--- config.mk ---
export PLATFORM = asap7
export DESIGN_NAME = nand_seq_ctrl
export DESIGN_NICKNAME = d
export VERILOG_FILES = /design/src/rtl/nand_seq_ctrl.sv
export SDC_FILE = /design/constraint.sdc
export NUM_CORES = 1
export LEC_CHECK = 0
export BUFFER_PORTS_ARGS = -buffer_cell BUFx2_ASAP7_75t_R
export CAP_MARGIN = 40
export CORE_MARGIN = 1
export CORE_UTILIZATION = 50
export CORNER = TC
export CTS_BUF_LIST = BUFx4_ASAP7_75t_R
export DETAILED_ROUTE_END_ITERATION = 16
export HOLD_SLACK_MARGIN = 10.0
export PLACE_DENSITY = 0.75
export SETUP_SLACK_MARGIN = 10.0
export SLEW_MARGIN = 15
export SYNTH_ARGS = -nofsm -noshare
export SYNTH_HDL_FRONTEND = slang
export SYNTH_SLANG_ARGS = --single-unit
--- constraint.sdc ---
# times in ps, capacitances in fF
create_clock -name xtal_i -period 195 [get_ports xtal_i]
set_clock_uncertainty 5 [all_clocks]
set_input_delay 39 -clock xtal_i [delete_from_list [all_inputs] [get_ports xtal_i]]
set_output_delay 39 -clock xtal_i [all_outputs]
set_load 1 [all_outputs]
--- src/rtl/nand_seq_ctrl.sv ---
// nand_seq_ctrl: single-beat NAND pad sequencer.
// A request accepted in IDLE runs SETUP (1 cycle), ACCESS (wait+1 cycles)
// and HOLD (1 cycle, ack_o pulse), then returns to IDLE for at least one
// cycle with chip select deasserted. Pad outputs are registered.
// Optional macro NAND_SEQ_RDATA_SYNC_EN: read data passes through a 2-flop
// synchronizer before capture, and ACCESS is stretched by two cycles so the
// synchronizer has caught up by the capture edge.
module nand_seq_ctrl #(
    parameter int ADDR_W = 2,
    parameter int DATA_W = 2,
    parameter int WAIT_W = 4
) (
    input  logic              xtal_i,
    input  logic              reset_i,
    input  logic              req_i,
    input  logic              we_i,
    input  logic [ADDR_W-1:0] addr_i,
    input  logic [DATA_W-1:0] wdata_i,
    input  logic [WAIT_W-1:0] wait_i,
    output logic              ack_o,
    output logic [DATA_W-1:0] rdata_o,
    output logic              busy_o,
    output logic              nand_cs_o,
    output logic [ADDR_W-1:0] nand_addr_o,
    output logic [DATA_W-1:0] nand_wdata_o,
    input  logic [DATA_W-1:0] nand_rdata_i
);

    // One extra bit so wait+2 at the top of the wait range cannot wrap.
    localparam int CNT_W = WAIT_W + 1;

    typedef enum logic [1:0] {
        S_IDLE,
        S_SETUP,
        S_ACCESS,
        S_HOLD
    } state_t;

    state_t              state;
    logic                lat_we;
    logic [WAIT_W-1:0]   lat_wait;
    logic [CNT_W-1:0]    cnt;
    logic [DATA_W-1:0]   cap_data;

`ifdef NAND_SEQ_RDATA_SYNC_EN
    localparam logic [CNT_W-1:0] CNT_EXTRA = CNT_W'(2);

    logic [DATA_W-1:0] sync_q1;
    logic [DATA_W-1:0] sync_q2;

    // Two-flop synchronizer on the returning pad data.
    always_ff @(posedge xtal_i or negedge reset_i) begin
        if (!reset_i) begin
            sync_q1 <= '0;
            sync_q2 <= '0;
        end else begin
            sync_q1 <= nand_rdata_i;
            sync_q2 <= sync_q1;
        end
    end

    assign cap_data = sync_q2;
`else
    localparam logic [CNT_W-1:0] CNT_EXTRA = '0;

    assign cap_data = nand_rdata_i;
`endif

    // Sequencer FSM with registered pad, handshake and status outputs.
    // NOTE: all state here uses non-blocking assignments so every register
    // samples pre-edge values; blocking would create order-dependent races.
    always_ff @(posedge xtal_i or negedge reset_i) begin
        if (!reset_i) begin
            state        <= S_IDLE;
            lat_we       <= 1'b0;
            lat_wait     <= '0;
            cnt          <= '0;
            ack_o        <= 1'b0;
            rdata_o      <= '0;
            busy_o       <= 1'b0;
            nand_cs_o    <= 1'b1;
            nand_addr_o  <= '0;
            nand_wdata_o <= '0;
        end else begin
            case (state)
                S_IDLE: begin
                    ack_o <= 1'b0;
                    if (req_i) begin
                        lat_we       <= we_i;
                        lat_wait     <= wait_i;
                        nand_cs_o    <= 1'b0;
                        nand_addr_o  <= addr_i;
                        nand_wdata_o <= we_i ? wdata_i : '0;
                        busy_o       <= 1'b1;
                        state        <= S_SETUP;
                    end
                end
                S_SETUP: begin
                    cnt   <= {1'b0, lat_wait} + CNT_EXTRA;
                    state <= S_ACCESS;
                end
                S_ACCESS: begin
                    if (cnt == '0) begin
                        ack_o <= 1'b1;
                        state <= S_HOLD;
                        if (!lat_we) begin
                            rdata_o <= cap_data;
                        end
                    end else begin
                        cnt <= cnt - 1'b1;
                    end
                end
                S_HOLD: begin
                    ack_o        <= 1'b0;
                    nand_cs_o    <= 1'b1;
                    nand_addr_o  <= '0;
                    nand_wdata_o <= '0;
                    busy_o       <= 1'b0;
                    state        <= S_IDLE;
                end
                default: begin
                    state <= S_IDLE;
                end
            endcase
        end
    end

endmodule

--- asap7_excerpts/config.mk ---
# Some lines of asap7/config.mk
# The design's config.mk overrides what is set with ?=.
export DONT_USE_CELLS          = *x1p*_ASAP7* *xp*_ASAP7*
export DONT_USE_CELLS          += SDF* ICG*
export IO_PLACER_H             ?= M4
export IO_PLACER_V             ?= M5
export PLACE_DENSITY ?= 0.60
export MIN_ROUTING_LAYER       ?= M2
export MIN_CLK_ROUTING_LAYER   ?= M4
export MAX_ROUTING_LAYER       ?= M7
--- asap7_excerpts/tech.lef ---
# Some lines of asap7/lef/asap7_tech_1x_201209.lef
LAYER M2
  TYPE ROUTING ;
  DIRECTION HORIZONTAL ;
  WIDTH 0.018 ;
  PITCH 0.045 0.036 ;
END M2
LAYER M3
  TYPE ROUTING ;
  DIRECTION VERTICAL ;
  PITCH 0.036 ;
  WIDTH 0.018 ;
END M3
LAYER M4
  TYPE ROUTING ;
  DIRECTION HORIZONTAL ;
  PITCH 0.048 ;
  WIDTH 0.024 ;
END M4
LAYER M5
  TYPE ROUTING ;
  DIRECTION VERTICAL ;
  PITCH 0.048 ;
  WIDTH 0.024 ;
END M5
LAYER M6
  TYPE ROUTING ;
  DIRECTION HORIZONTAL ;
  PITCH 0.064 ;
  WIDTH 0.032 ;
END M6
LAYER M7
  TYPE ROUTING ;
  DIRECTION VERTICAL ;
  PITCH 0.064 ;
  WIDTH 0.032 ;
  TYPE ROUTING ;
  DIRECTION VERTICAL ;
END M7
# Some lines of asap7/lef/asap7sc7p5t_28_R_1x_220121a.lef
SITE asap7sc7p5t
  CLASS CORE ;
  SIZE 0.054 BY 0.270 ;
END asap7sc7p5t
--- asap7_excerpts/setRC.tcl ---
# Some lines of asap7/setRC.tcl
# Resistance in kohm and capacitance in fF, per um of wire. Final timing uses extracted values instead.
set_layer_rc -layer M2 -resistance 4.62311E-02 -capacitance 1.84542E-01
set_layer_rc -layer M3 -resistance 3.63251E-02 -capacitance 1.53955E-01
set_layer_rc -layer M4 -resistance 2.03083E-02 -capacitance 1.89434E-01
set_layer_rc -layer M5 -resistance 1.93005E-02 -capacitance 1.71593E-01
set_layer_rc -layer M6 -resistance 1.18619E-02 -capacitance 1.76146E-01
set_layer_rc -layer M7 -resistance 1.25311E-02 -capacitance 1.47030E-01
set_wire_rc -signal -resistance 3.23151E-02 -capacitance 1.73323E-01
set_wire_rc -clock -resistance 5.13971E-02 -capacitance 1.44549E-01
--- asap7_excerpts/cells.lib ---
/* Parts of the Liberty data used for synthesis and timing (excerpt, values as in the source).
   Cells: for some kinds of gate, the type with the most total area after synthesis of run 1. Some
   cells of the worst setup path after layout of run 1 are included. Delay tables are given for some
   arcs of that path, cut to the rows and columns near its slews and loads. Where several tables fit
   an arc's edges, the slowest sets its delay; tables that set no delay on this path are left out.
   Units and nominal conditions, the same in each file, are given once. Other cells, attributes and
   tables are omitted. */
/* asap7/lib/NLDM/asap7sc7p5t_AO_RVT_TT_nldm_211120.lib.gz */
library (asap7sc7p5t_AO_RVT_TT_nldm_211120) {
  delay_model : table_lookup;
  capacitive_load_unit (1,ff);
  leakage_power_unit : "1pW";
  time_unit : "1ps";
  voltage_unit : "1V";
  nom_temperature : 25;
  nom_voltage : 0.7;
  operating_conditions (PVT_0P7V_25C) {
    process : 1;
    temperature : 25;
    voltage : 0.7;
  }
  lu_table_template (delay_template_7x7_x1) {
    variable_1 : input_net_transition;
    variable_2 : total_output_net_capacitance;
  }
  cell (AO21x1_ASAP7_75t_R) {
    area : 0.08748;
    leakage_power () {
      value : 121.333;
    }
    pin (Y) {
      direction : output;
      function : "(A1 * A2) + (B)";
    }
    pin (A1) {
      direction : input;
      capacitance : 0.556025;
    }
    pin (A2) {
      direction : input;
      capacitance : 0.57002;
    }
    pin (B) {
      direction : input;
      capacitance : 0.570737;
    }
  }
  cell (AOI21x1_ASAP7_75t_R) {
    area : 0.11664;
    pin (Y) {
      direction : output;
      function : "(!A1 * !B) + (!A2 * !B)";
      timing () {
        related_pin : "B";
        timing_sense : negative_unate;
        timing_type : combinational;
        when : "(A1 * !A2)";
        cell_rise (delay_template_7x7_x1) {
          index_1 ("10, 20, 40");
          index_2 ("0.36, 0.72, 1.44, 2.88");
          values ( \
            "10.3047, 11.7541, 14.7002, 20.4118", \
            "13.0771, 14.8806, 17.9231, 23.5692", \
            "16.8376, 19.17, 23.2923, 30.0869" \
          );
        }
      }
    }
    pin (A1) {
      direction : input;
      capacitance : 1.11252;
    }
    pin (A2) {
      direction : input;
      capacitance : 0.963289;
    }
    pin (B) {
      direction : input;
      capacitance : 1.13437;
    }
  }
}
/* asap7/lib/NLDM/asap7sc7p5t_INVBUF_RVT_TT_nldm_220122.lib.gz */
library (asap7sc7p5t_INVBUF_RVT_TT_nldm_211120) {
  lu_table_template (delay_template_7x7_x1) {
    variable_1 : input_net_transition;
    variable_2 : total_output_net_capacitance;
  }
  cell (BUFx3_ASAP7_75t_R) {
    area : 0.08748;
    pin (Y) {
      direction : output;
      function : "A";
      timing () {
        related_pin : "A";
        timing_sense : positive_unate;
        timing_type : combinational;
        cell_rise (delay_template_7x7_x1) {
          index_1 ("40, 80, 160");
          index_2 ("2.88, 5.76, 11.52");
          values ( \
            "28.069, 32.3295, 40.228", \
            "35.2581, 39.5581, 47.4627", \
            "44.8229, 49.3642, 57.2867" \
          );
        }
      }
    }
    pin (A) {
      direction : input;
      capacitance : 0.62959;
    }
  }
}
/* asap7/lib/NLDM/asap7sc7p5t_OA_RVT_TT_nldm_211120.lib.gz */
library (asap7sc7p5t_OA_RVT_TT_nldm_211120) {
  lu_table_template (delay_template_7x7_x1) {
    variable_1 : input_net_transition;
    variable_2 : total_output_net_capacitance;
  }
  cell (OA21x2_ASAP7_75t_R) {
    area : 0.10206;
    leakage_power () {
      value : 177.822;
    }
    pin (Y) {
      direction : output;
      function : "(A1 * B) + (A2 * B)";
      timing () {
        related_pin : "A1";
        timing_sense : positive_unate;
        timing_type : combinational;
        cell_fall (delay_template_7x7_x1) {
          index_1 ("20, 40, 80");
          index_2 ("1.44, 2.88");
          values ( \
            "27.6404, 31.1131", \
            "32.2388, 35.7356", \
            "39.1001, 42.8197" \
          );
        }
      }
    }
    pin (A1) {
      direction : input;
      capacitance : 0.554684;
    }
    pin (A2) {
      direction : input;
      capacitance : 0.584891;
    }
    pin (B) {
      direction : input;
      capacitance : 0.572654;
    }
  }
}
/* asap7/lib/NLDM/asap7sc7p5t_SEQ_RVT_TT_nldm_220123.lib */
library (asap7sc7p5t_SEQ_RVT_TT_nldm_220123) {
  lu_table_template (delay_template_7x7) {
    variable_1 : input_net_transition;
    variable_2 : total_output_net_capacitance;
  }
  cell (DFFASRHQNx1_ASAP7_75t_R) {
    area : 0.37908;
    leakage_power () {
      value : 288.555;
    }
    pin (QN) {
      direction : output;
      function : "IQN";
      timing () {
        related_pin : "CLK";
        timing_sense : non_unate;
        timing_type : rising_edge;
        cell_rise (delay_template_7x7) {
          index_1 ("20, 40");
          index_2 ("2.88, 5.76");
          values ( \
            "70.0939, 84.197", \
            "75.668, 89.7751" \
          );
        }
      }
    }
    pin (CLK) {
      direction : input;
      capacitance : 0.462899;
    }
    pin (D) {
      direction : input;
      capacitance : 0.561679;
    }
    pin (RESETN) {
      direction : input;
      capacitance : 0.73979;
    }
    pin (SETN) {
      direction : input;
      capacitance : 1.07945;
    }
    ff (IQN,IQNN) {
      clear : "!SETN";
      clocked_on : "CLK";
      next_state : "!D";
      preset : "!RESETN";
    }
  }
}
/* asap7/lib/NLDM/asap7sc7p5t_SIMPLE_RVT_TT_nldm_211120.lib.gz */
library (asap7sc7p5t_SIMPLE_RVT_TT_nldm_211120) {
  lu_table_template (delay_template_7x7_x1) {
    variable_1 : input_net_transition;
    variable_2 : total_output_net_capacitance;
  }
  cell (XNOR2x2_ASAP7_75t_R) {
    area : 0.16038;
    pin (Y) {
      direction : output;
      function : "(A * B) + (!A * !B)";
      timing () {
        related_pin : "B";
        timing_sense : negative_unate;
        timing_type : combinational;
        when : "!A";
        cell_fall (delay_template_7x7_x1) {
          index_1 ("10, 20, 40");
          index_2 ("2.88, 5.76");
          values ( \
            "39.2336, 45.1802", \
            "41.883, 47.8217", \
            "45.8018, 51.7357" \
          );
        }
      }
    }
    pin (A) {
      direction : input;
      capacitance : 0.972655;
    }
    pin (B) {
      direction : input;
      capacitance : 0.940348;
    }
  }
}
======== Word-level counts from Yosys, hierarchy flattened ========
Cells that the tools add are included.
storage, ports and cells
  register bits after elaboration ......... 21
  input bits .............................. 14
  output and inout port bits .............. 9
  logic and storage cells ................. 46
operators by class
  add/subtract/negate cells ............... 1
  reduce and logical (&&, ||, !) cells .... 12
  muxes and demuxes ....................... 16
  equality and inequality tests ........... 6
  bitwise gates (word level) .............. 1
operators with widths
  kind                                                  number
  two-way mux 2 bit                                     5
  one-hot mux 5 bit (2 select lines)                    1
  AND reduction 2 bit                                   5
  one-hot mux 2 bit (2 select lines)                    2
  one-hot mux 2 bit (4 select lines)                    1
  != test 2 bit (second input constant)                 3
  one-hot mux 1 bit (2 select lines)                    3
  nonzero test 2 bit                                    3
  zero test 5 bit                                       1
  two-way mux 5 bit                                     1
  subtractor 5 x 1 -> 5 bit (second input constant)     1
  equality test 2 bit (second input constant)           2
  two-way mux 1 bit                                     3
  AND reduction 3 bit                                   1
  equality test 2 x 1 -> 1 bit (second input constant)  1
  zero test 2 bit                                       1
  OR reduction 2 bit                                    1
  NOT 1 bit                                             1

======== Depth between registers and ports, before layout ========
Gate-level depths: netlist of run 1.
  word-level depth ........................ 4
  mapped depth ............................ 6
  mapped depth without buffers ............ 4

======== Least setup slack after synthesis of run 1 ========
Ideal clock, no wire load.
  path type ............................... flip-flop to flip-flop
  from .................................... register cnt[0]
  to ...................................... register cnt[2]
  period minus slack after synthesis ...... 220.4 ps
  arrival ................................. 192.2 ps
  path slack .............................. -25.4 ps
  stages on the path, launching flop included .. 6
  library setup time ...................... 23.2 ps
  buffers on the path ..................... 1
  cell sequence ........................... DFFASRHQNx1 -> AND4x1 -> AND4x1 -> BUFx6f -> NOR2x1 -> AOI21x1
between the ends
  longest elaborated chain between the ends .. 3
  elaborated cells on any way between the ends .. 6
RTL lines
  element                                                                           RTL line  RTL
  from (decl)                                                                       42        logic [CNT_W-1:0] cnt;
  from (signal assigned)                                                            99        cnt <= {1'b0, lat_wait} + CNT_EXTRA;
  from (signal assigned)                                                            110       cnt <= cnt - 1'b1;
  subtractor 5 x 1 -> 5 bit / zero test 5 bit (equally long branches)               110, 103
  two-way mux 5 bit / != test 2 bit (equally long branches)                         --
  one-hot mux 5 bit (2 select lines) / AND reduction 2 bit (equally long branches)  --
Several ways; a longest one is shown, not always the timed one. The select of a mux whose other input is x is not followed.
A chain may end at the register's enable or synchronous reset.

======== Final worst setup path of run 1 ========
  from .................................... register state[0]
  to ...................................... register cnt[2]
between the ends
  longest elaborated chain between the ends .. 3
  elaborated cells on any way between the ends .. 6
RTL lines
  element                                                                      RTL line  RTL
  from (decl)                                                                  39        state_t state;
  from (signal assigned)                                                       74        state <= S_IDLE;
  from (signal assigned)                                                       95        state <= S_SETUP;
  from (signal assigned)                                                       100       state <= S_ACCESS;
  equality test 2 bit / equality test 2 x 1 -> 1 bit (equally long branches)   85        case (state)
  != test 2 bit (no source line) / nonzero test 2 bit (equally long branches)  --
  AND reduction 2 bit (no source line)                                         --
Several ways; a longest one is shown, not always the timed one.

======== The excerpt's cells in the synthesized netlist of run 1 ========
instances and area
  cell                           number  total area (um^2)
  DFFASRHQNx1                    21      7.961
  AO21x1                         16      1.400
  OA21x2                         9       0.919
  AOI21x1                        7       0.816
  XNOR2x2                        2       0.321
  BUFx3                          2       0.175
  types not in the excerpt (18)  57      4.753
  all cells                      114     16.344

======== Slew, load and delay along the final worst setup path of run 1 ========
Extracted parasitics: loads include the wires, and delays are computed at the effective capacitance, not at the whole load.
start of the path
  path type ............................... flip-flop to flip-flop
  launch clock arrival .................... 52.1 ps
arc by arc
  cell         timing arc  edges         input wire delay (ps)  input slew (ps)  fanout  load (fF)  cell delay (ps)  output arrival (ps)
  DFFASRHQNx1  CLK -> QN   rise -> rise  0.0                    22.9             4       3.29       72.8             124.8
  BUFx3        A -> Y      rise -> rise  0.4                    43.6             7       5.54       32.2             157.5
  XNOR2x2      B -> Y      rise -> fall  0.6                    22.0             4       4.72       45.8             203.9
  OA21x2       A1 -> Y     fall -> fall  0.3                    24.3             1       1.34       28.3             232.6
  AOI21x1      B -> Y      fall -> rise  0.1                    11.0             1       0.91       12.8             245.6
at the end point
  arrival ................................. 245.7 ps
  required time ........................... 225.7 ps
  path slack .............................. -20.0 ps

==> summary.log, run 1 <==
[run_status] outcome finished, violations left
[run_status] failing checks setup timing
[logic_synthesis] most area-hungry cell type in the Yosys netlist DFFASRHQNx1_ASAP7_75t_R
[drt] Detail Route M4 WL 30 um
[floorplanning] initial core utilization 0.534
[finish] most common cell after layout, fill and taps aside BUFx3_ASAP7_75t_R
[flow_run] max-cap viol count 0
[clock_network] CTS tree built
[timing] post-layout min period 215 ps
[global_route] leftover overflow at the end of global routing 0
[finish] count of filler cells inserted in the layout 132
[worst_hold_path] worst hold endpoint lat_wait[1]$_DFFE_PN0P_
[logic_synthesis] Post-Synthesis Cell Area 16.3 um2
[finish] area delta synth->final 52.9%
[place] pre-CTS setup slack -21.9 ps
[worst_setup_path] CP peak stage delay 73 ps
[finish] Final #Nets 216
[worst_setup_path] kind of cell with the highest combined delay on the critical path flip-flops
[clock_network] Clock Pin Slew Worst Setup and Hold Paths 23 ps
[clock_network] clock sinks 21
[clock_network] root buffer selected by CTS BUFx4_ASAP7_75t_R
[floorplanning] IO Pins 23
[worst_setup_path] endpoint of the lowest-slack register-to-register path cnt[2]$_DFFE_PN0P_
[drt] total via count after detailed routing 1356
[worst_setup_path] type of the worst setup path reg2reg
[drt] Initial DRT Pass Iterations 2
[worst_setup_path] highest-delay cell along the critical path DFFASRHQNx1_ASAP7_75t_R
[drt] number of antenna-violating nets in the routed design 0
[timing] slew at the pin closest to its max-slew limit 55.3 ps
[logic_synthesis] proportion of netlist area held by the largest area contributor 0.487
[logic_synthesis] main area contributors after synthesis DFFASRHQNx1_ASAP7_75t_R, AO21x1_ASAP7_75t_R, OA21x2_ASAP7_75t_R, NOR2x1_ASAP7_75t_R, AOI21x1_ASAP7_75t_R
[place] hpwl dp 251 um
[power] leak pwr 20.9 nW
[power] total power 0.863 mW
[timing] headroom to the max-slew limit 0.827
[worst_setup_path] Required @ worst endpoint 226 ps
[worst_setup_path] setup slack of the most critical reg-to-reg path -20 ps
[drt] routed wire length on M3 217 um
[finish] number of inserted diodes 0
[worst_setup_path] Data arrival, critical path 246 ps
[worst_hold_path] Hold WC Path Type in2reg
[finish] commonest cells after routing, fill and taps aside BUFx3_ASAP7_75t_R, DFFASRHQNx1_ASAP7_75t_R, TIEHIx1_ASAP7_75t_R
[worst_hold_path] hold path cells 3
[finish] proportion of layout cells with a drive suffix above 1 0.507
[timing] number of hold violations in the final report 0
[drt] Remaining DRCs 0
[clock_network] CTS Buffer Depth 2
[worst_setup_path] cell depth of the worst flop-to-flop path 4
[logic_synthesis] cell count after synthesis 114
[timing] Tcrit/Tclk final 1.10
[floorplanning] core box area 30.6 um2
[floorplanning] row count 20
[logic_synthesis] per-instance average area after synthesis 0.143 um2
[logic_synthesis] register area share after synthesis 0.487
[logic_synthesis] flip-flop and latch count after synthesis 21
[place] area post-placement 21.3 um2
[clock_network] clock buffer count from CTS 3
[floorplanning] x dimension of the die 7.72 um
[drt] initial DRC count 28
[power] power per standard cell area 34500 nW/um2
[timing] Max Slew Vio Count 0
[timing] RSZ-0062 raised after global routing true
[worst_setup_path] sort of element at the start of the critical path register
[drt] routed wire length 383 um
[clock_network] H-tree levels 1
[drt] detailed-route wire length per cell 1.59 um
[drt] total routed wire length on the M2 layer 120 um
[global_route] wire length of the first global-routing pass 559 um
[finish] area of all placed cells without fillers 25.0 um2
[timing] tightest hold margin 16.4 ps
[clock_network] clock latency at the later pin of the worst-skew pair 53 ps
[timing] number of setup violations in the final report 21
[timing] Final Worst Setup Slack -20.0 ps
[logic_synthesis] count of different cell masters after synthesis 24
[worst_hold_path] min-delay src wait_i[1]
[power] peak ir drop on the vdd network 0.0219 V
[place] gpl congestion 0.498
[drt] average via count per standard cell 5.63
[worst_setup_path] highest fanout seen on the critical path 7
[worst_setup_path] cells along the critical path BUFx3 -> XNOR2x2 -> OA21x2 -> AOI21x1
[worst_setup_path] crit end category register
[logic_synthesis] yosys warns 1
[global_route] global router's overall resource usage 0.0767
[floorplanning] floorplan die area 59.6 um2
[global_route] number of global-route vias before repair 1264
[worst_setup_path] worst r2r src state[0]$_DFFE_PN0P_
[floorplanning] vertical die dimension 7.72 um
[timing] maximum clock frequency 4.65 GHz
[global_route] largest net degree at the start of global routing 12
[worst_setup_path] CP bufs+invs 1
[place] Buffers on Ports 22
-- routing by layer --
metal / track usage / part of all wire / up-vias
M1: - / - / 525
M2: 0.144 / 0.31 / 738
M3: 0.170 / 0.57 / 79
M4: 0.0217 / 0.078 / 14
M5: 0.0379 / 0.039 / 0
M6: 0 / 0 / 0
M7: 0 / 0 / -
-- registers in the layout, summed over array words and instances, names as in the netlist --
signal,count
ack_o,1
lat_wait,4
nand_wdata_o,2
state,2
nand_cs_o,1
lat_we,1
nand_addr_o,2
cnt,5
rdata_o,2
busy_o,1
-- kinds of logic (layout without fill, tap and decap cells) --
logic type	Yosys count	in the layout	share of synthesized area
flip-flops	21	21	0.487
other	1	21	0.00268
AND/OR/NAND/NOR	33	33	0.184
AO/OA/AOI/OAI	34	34	0.208
buffers and inverters	21	88	0.0794
XOR/XNOR	4	4	0.0393
-- power by group --
part,switching [mW],leakage [nW],internal [mW]
Combinational,0.222,16.8,0.320
Sequential,0.0443,3.63,0.201
Clock,0.0385,0.477,0.0370
Total,0.305,20.9,0.558
-- cells in the mapped netlist --
cell,instances
INVx5_ASAP7_75t_R,1
AND4x2_ASAP7_75t_R,1
AND3x1_ASAP7_75t_R,6
NAND2x1_ASAP7_75t_R,5
OR2x2_ASAP7_75t_R,1
AOI21x1_ASAP7_75t_R,7
XNOR2x2_ASAP7_75t_R,2
AOI22x1_ASAP7_75t_R,1
BUFx6f_ASAP7_75t_R,1
INVx1_ASAP7_75t_R,14
OR2x4_ASAP7_75t_R,1
AND2x2_ASAP7_75t_R,4
OA211x2_ASAP7_75t_R,1
TIEHIx1_ASAP7_75t_R,1
XOR2x2_ASAP7_75t_R,2
OA21x2_ASAP7_75t_R,9
AO21x1_ASAP7_75t_R,16
OR3x1_ASAP7_75t_R,1
AND4x1_ASAP7_75t_R,4
BUFx2_ASAP7_75t_R,2
BUFx3_ASAP7_75t_R,2
DFFASRHQNx1_ASAP7_75t_R,21
BUFx4f_ASAP7_75t_R,1
NOR2x1_ASAP7_75t_R,10
-- area by class of cell --
class,count,area [um2],area share
tie,21,0.919,0.0368
inverter,15,0.729,0.0292
clock buffer,4,0.408,0.0163
timing repair buffer,69,6.30,0.252
sequential,21,7.96,0.319
tap,40,1.17,0.0467
multi-input combinational,71,7.51,0.300
-- worst max-delay path by stage --
stage / startpoint / end / slack (ps) / cells past startpoint
5_1_grt: state[0]$_DFFE_PN0P_ / cnt[0]$_DFFE_PN0P_ / -24 / 5
3_5_place_dp: cnt[3]$_DFFE_PN0P_ / cnt[1]$_DFFE_PN0P_ / -22 / 5
6_report: state[0]$_DFFE_PN0P_ / cnt[2]$_DFFE_PN0P_ / -20 / 4
4_1_cts: cnt[0]$_DFFE_PN0P_ / cnt[1]$_DFFE_PN0P_ / -16 / 5
2_1_floorplan: cnt[0]$_DFFE_PN0P_ / rdata_o[0]$_DFFE_PN0P_ / -18 / 5
3_3_place_gp: cnt[3]$_DFFE_PN0P_ / cnt[1]$_DFFE_PN0P_ / -12 / 5
-- timing repair --
action,CTS,global route
pin swaps,5,4
gates resized for setup,20,5
hold buffers,7,0
setup endpoints to repair,27,28
hold endpoints to repair,15,0
setup buffers,14,7
-- worst reg2reg max path, stage delays in order, from the launching register on --
cell	delay (ps)
DFFASRHQNx1_ASAP7_75t_R	73
BUFx3_ASAP7_75t_R	33
XNOR2x2_ASAP7_75t_R	46
OA21x2_ASAP7_75t_R	29
AOI21x1_ASAP7_75t_R	13
-- metrics by stage --
stage           util  std cells  TNS, ps
2_1_floorplan      -        134    -97.9
3_3_place_gp   0.696        209    -91.8
3_5_place_dp   0.696        209     -154
4_1_cts        0.785        234     -141
5_1_grt        0.816        241     -301
6_report       0.816        241     -196
Note: power is estimated with default switching activity, not from simulation.
==> run 2, diff against run 1 <==
Settings changed: CORE_UTILIZATION 50 to 36, PLACE_DENSITY 0.75 to 0.57.
==> summary.log, run 2 (synthesized netlist as in run 1, its figures left out) <==
[place] hpwl dp 245 um [-2.4%]
[timing] Tcrit/Tclk final 1.10 [+0.00193]
[place] gpl congestion 0.498 [about the same]
[run_status] outcome finished, violations left
[timing] maximum clock frequency 4.64 GHz [-0.17%]
[power] Clock Power Share 0.089 [about the same]
[power] Comb power frac 0.629 [about the same]
[clock_network] clock latency at the later pin of the worst-skew pair 52 ps [about the same]
[finish] top register by number of flip-flops cnt
[drt] routed wire length 353 um [-7.8%]
[drt] Initial DRT Pass Iterations 4 [+2]
[floorplanning] floorplan die area 76.3 um2 [+28%]
[power] net switching fraction of the power 0.348 [-0.00504]
[finish] number of inserted diodes 0 [unchanged]
[finish] area delta synth->final 55.3%
[drt] average via count per standard cell 5.27 [-6.3%]
[timing] setup tns final -177 ps [+18.9 ps]
[run_status] failing checks setup timing
[finish] proportion of layout cells with a drive suffix above 1 0.512 [+0.00485]
[floorplanning] IO Pins 23 [unchanged]
[drt] number of antenna-violating nets in the routed design 0 [unchanged]
[global_route] global router's overall resource usage 0.0612 [-0.0155]
[drt] total routed wire length on the M2 layer 138 um [+15%]
[clock_network] H-tree levels 1 [unchanged]
[finish] Largest register FFs 5 [unchanged]
[drt] initial DRC count 18 [-36%]
[clock_network] CTS Buffer Depth 2 [unchanged]
[worst_setup_path] Data arrival, critical path 260 ps [+14 ps]
[drt] routed wire length on M3 180 um [-17%]
[timing] slew at the pin closest to its max-slew limit 57.1 ps [+1.79 ps]
[power] total power 0.858 mW [-0.60%]
[drt] detailed-route wire length per cell 1.41 um [-12%]
[timing] RSZ-0062 raised after global routing true
[power] peak ir drop on the vdd network 0.00555 V [-75%]
[power] power per standard cell area 33800 nW/um2 [-2.1%]
[worst_hold_path] Hold WC Path Type in2reg
[finish] most common cell after layout, fill and taps aside BUFx3_ASAP7_75t_R
[clock_network] root buffer selected by CTS BUFx4_ASAP7_75t_R
[drt] Remaining DRCs 0 [unchanged]
[global_route] largest net degree at the start of global routing 12 [unchanged]
[clock_network] CTS tree built
[drt] total via count after detailed routing 1323 [-2.4%]
[power] sequential group share of total power 0.282 [-0.002]
[floorplanning] core box area 43.4 um2 [+42%]
[finish] area of all placed cells without fillers 25.4 um2 [+1.6%]
[worst_setup_path] sort of element at the start of the critical path register
[timing] Final Worst Setup Slack -20.4 ps [-0.376 ps]
[finish] Final #Nets 218 [+0.93%]
[finish] top flop regs cnt (5), lat_wait (4)
[power] leak pwr 21.3 nW [+2.1%]
[place] area post-placement 21.4 um2 [+0.27%]
[place] pre-CTS setup slack -21.1 ps [+0.811 ps]
[timing] number of hold violations in the final report 0 [unchanged]
[floorplanning] initial core utilization 0.377 [-0.157]
[drt] Detail Route M4 WL 23 um [-23%]
[timing] Max Slew Vio Count 0 [unchanged]
[global_route] number of global-route vias before repair 1321 [+4.5%]
[finish] non-filler cells in the finished layout 251 [+4.1%]
[clock_network] Clock Pin Slew Worst Setup and Hold Paths 23 ps [about the same]
[timing] number of setup violations in the final report 19 [-9.5%]
[place] placed cells 215 [+2.9%]
[clock_network] clock sinks 21 [unchanged]
[worst_setup_path] highest fanout seen on the critical path 5 [-2]
[global_route] wire length of the first global-routing pass 598 um [+7.0%]
[clock_network] clock buffer count from CTS 3 [unchanged]
[worst_setup_path] crit end category register
[worst_setup_path] type of the worst setup path reg2reg
[finish] commonest cells after routing, fill and taps aside BUFx3_ASAP7_75t_R, BUFx2_ASAP7_75t_R, DFFASRHQNx1_ASAP7_75t_R, TIEHIx1_ASAP7_75t_R, AO21x1_ASAP7_75t_R
[floorplanning] row count 24 [+20%]
[place] Buffers on Ports 22 [unchanged]
[power] Net Switching 0.299 mW [-2.0%]
[timing] headroom to the max-slew limit 0.822 [-0.00558]
[timing] post-layout min period 215 ps [+0.376 ps]
[power] cell-internal power 0.559 mW [+0.17%]
[global_route] leftover overflow at the end of global routing 0 [unchanged]
[floorplanning] vertical die dimension 8.74 um [+13%]
[flow_run] max-cap viol count 0 [unchanged]
[worst_setup_path] Required @ worst endpoint 239 ps [+14 ps]
[floorplanning] x dimension of the die 8.74 um [+13%]
## run 2: layout make-up
| cell class | instances | area, um2 |
|---|---|---|
| Clock buffer | 4 | 0.408 |
| Inverter | 15 | 0.773 |
| Fill cell | 243 | 18.0 |
| Timing Repair Buffer | 71 | 6.47 |
| Multi-Input combinational cell | 71 | 7.45 |
| Sequential cell | 21 | 7.96 |
| Tie cell | 21 | 0.919 |
| Tap cell | 48 | 1.40 |
## run 2: metal layers
layer | global-route usage | share of wire | up-vias
M7 | 0 | 0 | -
M6 | 0 | 0 | 0
M5 | 0.0208 | 0.034 | 0
M4 | 0.0166 | 0.065 | 12
M3 | 0.130 | 0.51 | 56
M2 | 0.130 | 0.39 | 726
M1 | - | - | 529
## run 2: power groups by stage
stage	Clock [mW]	Sequential [mW]	Combinational (mW)
6_report	0.0764	0.242	0.540
2_1_floorplan	0	0.249	0.302
4_1_cts	0.0772	0.241	0.519
3_5_place_dp	0	0.257	0.394
5_1_grt	0.0808	0.246	0.560
3_3_place_gp	0	0.256	0.386
## run 2: path summary, 6_finish.rpt
path                                         from                           to  slack (ps)  depth (start not counted)
max                            cnt[1]$_DFFE_PN0P_       rdata_o[1]$_DFFE_PN0P_         -20                          5
min                                     wait_i[0]      lat_wait[0]$_DFFE_PN0P_          16                          3
max reg2reg                    cnt[1]$_DFFE_PN0P_       rdata_o[1]$_DFFE_PN0P_         -20                          5
min reg2reg                rdata_o[0]$_DFFE_PN0P_       rdata_o[0]$_DFFE_PN0P_          65                          2
max in group asynchronous                 reset_i        nand_cs_o$_DFFE_PN1P_         120                          4
min in group asynchronous                 reset_i  nand_wdata_o[0]$_DFFE_PN0P_          25                          4
## run 2: per-stage QoR
stage,utilization,hold slack (ps)
CTS,0.574,15.9
global route,0.585,15.4
detailed placement,0.492,38.7
finish,0.585,16.4
global placement,0.492,38.7
floorplan,-,7.33
## run 2: repair_timing
| action | CTS | global route |
|---|---|---|
| endpoints found under the setup margin | 29 | 29 |
| pin swaps | 7 | 7 |
| gates cloned | 2 | 0 |
| setup buffers | 18 | 5 |
| resized for setup | 28 | 1 |
| hold buffers | 7 | 0 |
| hold endpoints to repair | 14 | 0 |
## run 2: worst max-delay path, cell delays in order (launching register included)
cell	delay, ps
DFFASRHQNx1_ASAP7_75t_R	69
AND4x1_ASAP7_75t_R	35
AND4x1_ASAP7_75t_R	39
BUFx6f_ASAP7_75t_R	25
AND3x1_ASAP7_75t_R	29
AOI21x1_ASAP7_75t_R	11
